$ cat src/rtl/riscv_pkg.sv
// Definitions shared by the fetch unit and its instruction queue.
package riscv_pkg;

    localparam int          XLEN      = 32;
    localparam logic [31:0] INSTR_NOP = 32'h0000_0013;
    // Layout of one queue entry: {pc, instruction, fault}
    localparam int          FQ_W      = 2 * XLEN + 1;

    typedef enum logic {
        FETCH = 1'b0,
        HALT  = 1'b1
    } fetch_state_t;

endpackage

$ cat src/rtl/fetch_queue.sv
// Fetch-queue FIFO: the head entry is visible one cycle after its push.
// Flush is synchronous and dominant.
module fetch_queue #(
    parameter int WIDTH = 65,
    parameter int DEPTH = 2
) (
    input  logic             clk,
    input  logic             reset,
    input  logic             push_i,
    input  logic             pop_i,
    input  logic             flush_i,
    input  logic [WIDTH-1:0] wdata_i,
    output logic [WIDTH-1:0] rdata_o,
    output logic             full_o,
    output logic             empty_o
);

    localparam int PW = $clog2(DEPTH);
    localparam int CW = PW + 1;

    logic [WIDTH-1:0] mem_q [DEPTH];
    logic [PW-1:0]    rd_ptr_q;
    logic [PW-1:0]    wr_ptr_q;
    logic [CW-1:0]    count_q;
    logic             do_push;
    logic             do_pop;

    assign full_o  = (count_q == CW'(DEPTH));
    assign empty_o = (count_q == '0);
    assign do_pop  = pop_i && !empty_o;
    // A full queue still accepts a push when the head leaves in the same cycle.
    assign do_push = push_i && (!full_o || do_pop);
    assign rdata_o = mem_q[rd_ptr_q];

    always_ff @(posedge clk) begin
        if (reset) begin
            rd_ptr_q <= '0;
            wr_ptr_q <= '0;
            count_q  <= '0;
            for (int i = 0; i < DEPTH; i++) begin
                mem_q[i] <= '0;
            end
        end else if (flush_i) begin
            rd_ptr_q <= '0;
            wr_ptr_q <= '0;
            count_q  <= '0;
        end else begin
            if (do_push) begin
                mem_q[wr_ptr_q] <= wdata_i;
                wr_ptr_q        <= wr_ptr_q + 1'b1;
            end
            if (do_pop) begin
                rd_ptr_q <= rd_ptr_q + 1'b1;
            end
            case ({do_push, do_pop})
                2'b10:   count_q <= count_q + 1'b1;
                2'b01:   count_q <= count_q - 1'b1;
                default: count_q <= count_q;
            endcase
        end
    end

endmodule

$ cat src/rtl/fetch_unit.sv
// Instruction fetch: the PC register and FETCH/HALT control feeding a small
// queue toward decode. Illegal fetches produce one faulted NOP and then halt.
module fetch_unit
    import riscv_pkg::*;
#(
    parameter logic [31:0] RESET_PC   = 32'h0000_0000,
    parameter int          IMEM_BYTES = 400,
    parameter int          QDEPTH     = 2
) (
    input  logic        clk,
    input  logic        reset,
    output logic [31:0] inst_address,
    input  logic [31:0] instruction,
    input  logic        redirect_valid,
    input  logic [31:0] redirect_pc,
    output logic        out_valid,
    input  logic        out_ready,
    output logic [31:0] out_instr,
    output logic [31:0] out_pc,
    output logic        out_fault
);

    logic [31:0]     pc_q;
    logic [31:0]     pc_d;
    fetch_state_t    state_q;
    fetch_state_t    state_d;
    logic            push;
    logic            pop;
    logic            flush;
    logic            q_full;
    logic            q_empty;
    logic [FQ_W-1:0] wdata;
    logic [FQ_W-1:0] rdata;
    logic [32:0]     pc_last_byte;
    logic            fault;

    // 33-bit sum so the bounds test cannot be fooled by wrap-around near 2^32.
    assign pc_last_byte = {1'b0, pc_q} + 33'd3;
    assign fault        = (pc_q[1:0] != 2'b00) || (pc_last_byte >= 33'(IMEM_BYTES));

    assign inst_address = pc_q;
    assign out_valid    = !q_empty;
    assign pop          = out_valid && out_ready && !redirect_valid;

    always_comb begin
        pc_d    = pc_q;
        state_d = state_q;
        push    = 1'b0;
        flush   = 1'b0;
        wdata   = {pc_q, instruction, 1'b0};
        if (redirect_valid) begin
            flush   = 1'b1;
            pc_d    = redirect_pc;
            state_d = FETCH;
        end else if ((state_q == FETCH) && (!q_full || pop)) begin
            push = 1'b1;
            if (fault) begin
                wdata   = {pc_q, INSTR_NOP, 1'b1};
                state_d = HALT;
            end else begin
                pc_d = pc_q + 32'd4;
            end
        end
    end

    always_ff @(posedge clk) begin
        if (reset) begin
            pc_q    <= RESET_PC;
            state_q <= FETCH;
        end else begin
            pc_q    <= pc_d;
            state_q <= state_d;
        end
    end

    fetch_queue #(
        .WIDTH (FQ_W),
        .DEPTH (QDEPTH)
    ) u_queue (
        .clk     (clk),
        .reset   (reset),
        .push_i  (push),
        .pop_i   (pop),
        .flush_i (flush),
        .wdata_i (wdata),
        .rdata_o (rdata),
        .full_o  (q_full),
        .empty_o (q_empty)
    );

    assign out_pc    = rdata[FQ_W-1 -: 32];
    assign out_instr = rdata[32:1];
    assign out_fault = rdata[0];

endmodule
$ cat config.mk
export PLATFORM = asap7
export DESIGN_NAME = fetch_unit
export DESIGN_NICKNAME = d
export VERILOG_FILES = /design/src/rtl/riscv_pkg.sv /design/src/rtl/fetch_queue.sv /design/src/rtl/fetch_unit.sv
export SDC_FILE = /design/constraint.sdc
export NUM_CORES = 1
export LEC_CHECK = 0
export ABC_AREA = 1
export BUFFER_PORTS_ARGS = -buffer_cell BUFx2_ASAP7_75t_R
export CORE_MARGIN = 1
export CORE_UTILIZATION = 40
export CORNER = WC
export DETAILED_ROUTE_END_ITERATION = 10
export SETUP_SLACK_MARGIN = 30.0
export SKIP_LAST_GASP = 1
export SYNTH_ARGS = -nofsm -noshare
export SYNTH_HDL_FRONTEND = slang
export SYNTH_SLANG_ARGS = --single-unit
$ cat constraint.sdc
# times in ps, capacitances in fF
create_clock -name clk -period 920 [get_ports clk]
set_input_delay 184 -clock clk [delete_from_list [all_inputs] [get_ports clk]]
set_output_delay 184 -clock clk [all_outputs]
set_load 2 [all_outputs]
==> results.md, run 1 <==
* Slew Limit Headroom at 15.0%
* Peak Freq at 1.35 GHz
* Critical path's top delay family: simple AND/OR/NAND/NOR gates
* R2R cell count at 11
* Initial Util at 40.3%
* Vias in the first global route at between 8000 and 9000
* Max-Cap Viols at 0
* Worst-path cell chain: NAND2x1 > AND2x2 > NAND2x1 > AND3x1 > NOR2x1 > AND2x2 > NAND2x1 > AND2x2 > INVx4 > BUFx5 > OAI22x1
* Congestion Overflow GR at 0
* Clock Tree Buf Depth at 2
* Post-detailed-route DRC marker count at 0
* Syn. warnings at 1
* Port Buffers at 165
* TritonCTS Buffers at 17
* Clk slew on worst S/H paths at 27 ps
* Routed vias at 9370
* Slew of the pin with the lowest slew margin at 272 ps
* Post CTS Setup Buffer Count at 0
* Setup CP Type: flop to flop
* Ratio of cells with drive above 1 in the final layout at a little under a quarter
* Fill count at between 1500 and 2000
* Unique masters post-synth at 30
* WP depth at 11
* First-pass GRT wire length at 4.69 mm
* Die span in x at ~21 um
* Largest net degree at the start of global routing at 66
* Iter 0 DRT Violations at between 150 and 200
* Number of diodes at 0
* Num Clock Sinks at ~170
* Crit path buf inv count at 2
* Drt pass-1 iters at 4
* Chip height at 20.7 um
* Share of the synthesized area in the top cell type at 34.9%
* WP data required at about 1000 ps
* Crit path DAT at 850 ps
* Core Footprint at about 350 um^2
* IO Count at roughly 170
* DIE AREA at 429 um^2
* Syn nets at 1212
* Non-filler instance count after layout at 1347
* CTS tree: done
* Placed Cells at ~1300
* GRT Total Usage at ~8.6%
* Mapped Avg Cell Area at 0.123 um^2
* Top cells by area, synth: DFFHQNx1 35%, OAI22x1 9.8%, NAND2x1 9.2%
* Min-Delay Path Class: flop to flop
* Antenna Nets Post-Route at 0
* Post-Syn Instances at 1144
* Pwr Density at between 2000 and 3000 nW/um^2
* Seq/Total Area, Yosys at 34.9%
* Worst VDD drop at 1.01 mV
* Status: finished clean
* Final Hold Viols at 0
* Hold bufs inserted after CTS at 0
* Critical path launch point type: flop
* Tmin final at roughly 740 ps
* Final setup viols at 0
* Layout area overhead at 9.33%
* Synth Register Bits at 168
* Clock skew at 9.16 ps
* Pleak at 1800 nW
* Rows at 69
* Htree depth at 4
* Nets at 1265
* Mapped Area at between 100 and 150 um^2
* CP max FO at 40
* RSZ-0062 raised after global routing: false
* Via density at a little under 7
* Post-DP HPWL at 2.25 mm
* Post-synth top area cell: DFFHQNx1
* CP max stage cell: AND2x2
* Largest stage delay, worst path at approximately 120 ps
* Resized cells post-CTS at 0
* Clock latency on the worst-skew pair at around 130 ps
* Wirelength per Cell at between 2 and 2.5 um
* Setup TNS at 0 ps
* CTS root buf: BUFx4
* GP Congestion at just under 0.6
* Crit path capture type: flop
* Fin crit share at 80.5%
* Hold Crit Depth at 1
* Final WL at 3.01 mm
* Slew Viols, Final at 0
==> layout make-up <==
cell class                 count  area (um^2)  area share, %
clock buffer                  24         5.15           3.36
clock inverter                 7         1.41          0.922
inverter                     133         6.02           3.93
multi-input combinational    699         74.4           48.5
sequential                   168         49.0           32.0
tap                          138         4.02           2.62
timing repair buffer         178         13.3           8.68
==> cell usage in the layout (no fill, tap or decap), types with 17 or more instances in the layout <==
cell / Yosys / layout
OAI22x1: 94 / 94
DFFHQNx1: 168 / 166
INVx1: 127 / 123
NOR2x1: 140 / 140
BUFx10: 0 / 17
OAI21x1: 65 / 65
AND2x2: 23 / 23
BUFx2: 129 / 173
NAND2x1: 148 / 148
AO21x1: 70 / 70
AO32x1: 32 / 32
AOI21x1: 46 / 46
==> worst register-to-register path, stage delays in order, from the launching register on <==
cell      delay (ps)
DFFHQNx1         103
NAND2x1           37
AND2x2            41
NAND2x1           19
AND3x1            29
NOR2x1            39
AND2x2           124
NAND2x1           45
AND2x2            48
INVx4             75
BUFx5            112
OAI22x1           51
==> routing by layer <==
layer	up-vias	wire length [um]	GRT usage (%)
M7	-	0	0
M4	109	205	2.50
M2	5062	1240	19.6
M5	0	97	2.36
M1	3791	-	-
M3	408	1460	17.3
M6	0	0	0
==> sequential cells by signal, summed over array words and instances (netlist names), named ones only <==
| name | count |
|---|---|
| u_queue.count_q | 2 |
| u_queue.mem_q | 130 |
| state_q | 1 |
| u_queue.wr_ptr_q | 1 |
| u_queue.rd_ptr_q | 1 |
| inst_address | 32 |
==> Yosys cell counts <==
cell type	instances
AOI221x1	1
AOI21x1	46
NOR2x1	140
AND3x1	10
DFFHQNx1	168
NAND3x1	14
AOI22x1	2
OR2x2	5
NOR2x2	10
XOR2x2	3
OR3x1	1
INVx3	1
BUFx3	9
AO21x1	70
BUFx6f	3
NOR3x1	7
XNOR2x2	1
OAI22x1	94
NAND2x1	148
NAND2x2	12
OAI21x1	65
INVx2	5
OR4x1	1
AND2x2	23
OA21x2	14
BUFx4	1
BUFx4f	2
INVx1	127
AO32x1	32
BUFx2	129
==> per-stage QoR <==
step	power (mW)	utilization (%)	hold slack, ps	area, um^2	worst slack (ps)
6_report	0.415	44.0	76.4	153	180
3_5_place_dp	0.256	42.2	76.8	147	120
5_1_grt	0.427	44.0	76.7	153	159
4_1_cts	0.418	44.0	76.9	153	184
2_1_floorplan	0.244	-	74.6	140	254
3_3_place_gp	0.256	42.2	76.4	147	120
==> power by group <==
group / internal (mW) / switching [mW]
Sequential: 0.179 / 0.00756
Combinational: 0.0239 / 0.0372
Clock: 0.0966 / 0.0686
Total: 0.300 / 0.113
==> kinds of logic (layout without fill, tap and decap cells) <==
logic type | Yosys count | after routing | synth area share (%)
simple gates | 371 | 371 | 25.2
compound gates | 324 | 324 | 27.4
buf+inv | 277 | 342 | 12.0
flops | 168 | 168 | 34.9
xor+xnor | 4 | 4 | 0.457
==> path summary, 6_finish.rpt <==
path / to / slack, ps / start
worst max register to register: u_queue.mem_q[1][50] / 180 / u_queue.count_q[1]
worst min register to register: u_queue.mem_q[0][17] / 76 / u_queue.mem_q[0][17]
worst max-delay path: u_queue.mem_q[1][50] / 180 / u_queue.count_q[1]
worst min-delay path: u_queue.mem_q[0][17] / 76 / u_queue.mem_q[0][17]
Note: power is estimated with default switching activity, not from simulation.
==> run 2: changes to the inputs <==
==> constraint.sdc (replaced) <==
# times in ps, capacitances in fF
create_clock -name clk -period 700 [get_ports clk]
set_input_delay 140 -clock clk [delete_from_list [all_inputs] [get_ports clk]]
set_output_delay 140 -clock clk [all_outputs]
set_load 2 [all_outputs]
==> results.md, run 2 (same netlist as run 1, synthesis figures left out) <==
* Htree depth at 4 (unchanged)
* Commonest non-fill, non-tap cell in the layout: BUFx2
* Multi-input gate area in the final layout at 74.4 um^2 (unchanged)
* CTS root buf: BUFx4
* Vias in the first global route at 8987 (+1.3%)
* Tmin final at 651 ps (-89.5 ps)
* Crit path DAT at 748 ps (-102 ps)
* Hold bufs inserted after CTS at 0 (unchanged)
* Status: finished clean
* WL M2 at 1.29 mm (+4.0%)
* Largest net degree at the start of global routing at 66 (unchanged)
* Port Buffers at 165 (unchanged)
* Core Footprint at 348 um^2 (unchanged)
* Register area at 49.1 um^2 (+0.15%)
* Routed vias at 9687 (+3.4%)
* CP max stage cell: DFFHQNx1
* Overall power at 544 uW (+31%)
* First-pass GRT wire length at 4.84 mm (+3.0%)
* Pwr Density at 3510 nW/um^2 (+30%)
* GRT Total Usage at 8.93% (+0.36 points)
* Crit path capture type: flop
* TritonCTS Buffers at 17 (unchanged)
* Largest stage delay, worst path at 104 ps (-19 ps)
* Max reg flops at 130 (unchanged)
* M4 wire length at 247 um (+20%)
* Min-Delay Path Class: primary input to flop
* CTS tree: done
* Final WL at 3.15 mm (+4.8%)
* Number of diodes at 0 (unchanged)
* Fill count at 1835 (-0.70%)
* Fin crit share at 93.0% (+13 points)
* Congestion Overflow GR at 0 (unchanged)
* DIE AREA at 429 um^2 (unchanged)
* IO Count at 166 (unchanged)
* Max-Cap Viols at 0 (unchanged)
* Most frequent cells in the layout: 201 x BUFx2, 161 x DFFHQNx1, 148 x NAND2x1
* Pleak at 1840 nW (+2.6%)
* WP data required at 797 ps (-232 ps)
* Critical path launch point type: flop
* Worst VDD drop at 1.34 mV (+32%)
* Setup CP Type: flop to flop
* Chip height at 20.7 um (unchanged)
* Peak Freq at 1.54 GHz (+14%)
* Nets at 1296 (+2.5%)
* RSZ-0062 raised after global routing: true
* Ratio of cells with drive above 1 in the final layout at 26.3% (+2.4 points)
* Final core utilization at 44.6% (+0.54 points)
* Rows at 69 (unchanged)
* Clk slew on worst S/H paths at 27 ps (about the same)
* Num Clock Sinks at 168 (unchanged)
* GP Congestion at 0.577 (-3.1%)
* Via density at 7.02 (+0.98%)
* Slew Limit Headroom at 21.4% (+6.4 points)
* Final Hold Viols at 0 (unchanged)
* Slew Viols, Final at 0 (unchanged)
* Clock skew at 9.07 ps (-0.0902 ps)
* Final setup viols at 0 (unchanged)
* Clock Tree Buf Depth at 2 (unchanged)
* Largest Register: u_queue.mem_q
* Slew of the pin with the lowest slew margin at 251 ps (-20.6 ps)
* DR WL M3 at 1.52 mm (+4.3%)
* Clock latency on the worst-skew pair at 129 ps (about the same)
* Setup TNS at 0 ps (unchanged)
* Antenna Nets Post-Route at 0 (unchanged)
* Wirelength per Cell at 2.28 um (+2.3%)
* Drt pass-1 iters at 4 (unchanged)
* Initial Util at 40.3% (unchanged)
* Post-detailed-route DRC marker count at 0 (unchanged)
* CP max FO at 24 (-40%)
* Post-DP HPWL at 2.33 mm (+3.7%)
* Layout area overhead at 10.7%
* Worst-path cell chain: NOR2x2 > NAND2x2 > NOR2x2 > NAND2x2 > OR2x2 > NAND2x1 > NAND2x1 > NOR2x1 > NAND3x1 > NOR2x2 > AOI21x1 > BUFx10 > NAND2x1 > AOI21x1
* Die span in x at 20.7 um (unchanged)
* Iter 0 DRT Violations at 151 (-15%)
==> run 2: path summary, 6_finish.rpt <==
path,from,endpoint,slack (ps),depth (start not counted)
setup / recovery,inst_address[3],inst_address[17],49,14
hold / removal,instruction[28],u_queue.mem_q[1][29],42,3
setup reg to reg,inst_address[3],inst_address[17],49,14
hold reg to reg,u_queue.mem_q[0][4],u_queue.mem_q[0][4],77,1
==> run 2: layer usage <==
metal | up-vias | share of wire [%] | GRT usage, %
M5 | 0 | 2.8 | 2.27
M3 | 458 | 48 | 17.8
M1 | 3854 | - | -
M2 | 5272 | 41 | 20.9
M6 | 0 | 0 | 0
M7 | - | 0 | 0
M4 | 103 | 7.8 | 2.53
==> run 2: report_power, final <==
group          internal [mW]  total (mW)  switching, mW  leakage [nW]
clock network          0.125       0.213         0.0881           117
registers              0.236       0.245        0.00864           443
logic                 0.0334      0.0862         0.0515          1280
total                  0.394       0.544          0.148          1840
==> run 2: area by class of cell <==
class | count | area share (%)
clock inverters | 6 | 0.376
repair buffers | 209 | 10.2
inverters | 133 | 3.88
clock buffers | 26 | 3.35
multi-input cells | 699 | 47.9
flip-flops and latches | 168 | 31.6
well taps | 138 | 2.59
==> run 2: metrics by stage <==
stage               hold WS [ps]  cell area (um^2)  setup WS, ps  std cells
finish                      41.5               155          49.1       1379
global route                31.6               155          24.8       1379
CTS                         34.1               154          30.7       1366
detailed placement          76.6               148          37.4       1334
global placement            76.3               148          49.9       1334
floorplan                   74.6               140          78.1       1144
==> run 2: critical path, delay by kind of cell (launching register included) <==
| kind | cells | cell delay (ps) |
|---|---|---|
| and+or+nand+nor | 11 | 386 |
| DFF | 1 | 104 |
| buffers and inverters | 1 | 57 |
| AOI/OAI and AO/OA | 2 | 49 |
==> run 2: what timing repair did <==
item | 4_1_cts | 5_1_grt
setup buffers | 0 | 13
setup endpoints to repair | 0 | 100
gates resized for setup | 0 | 10
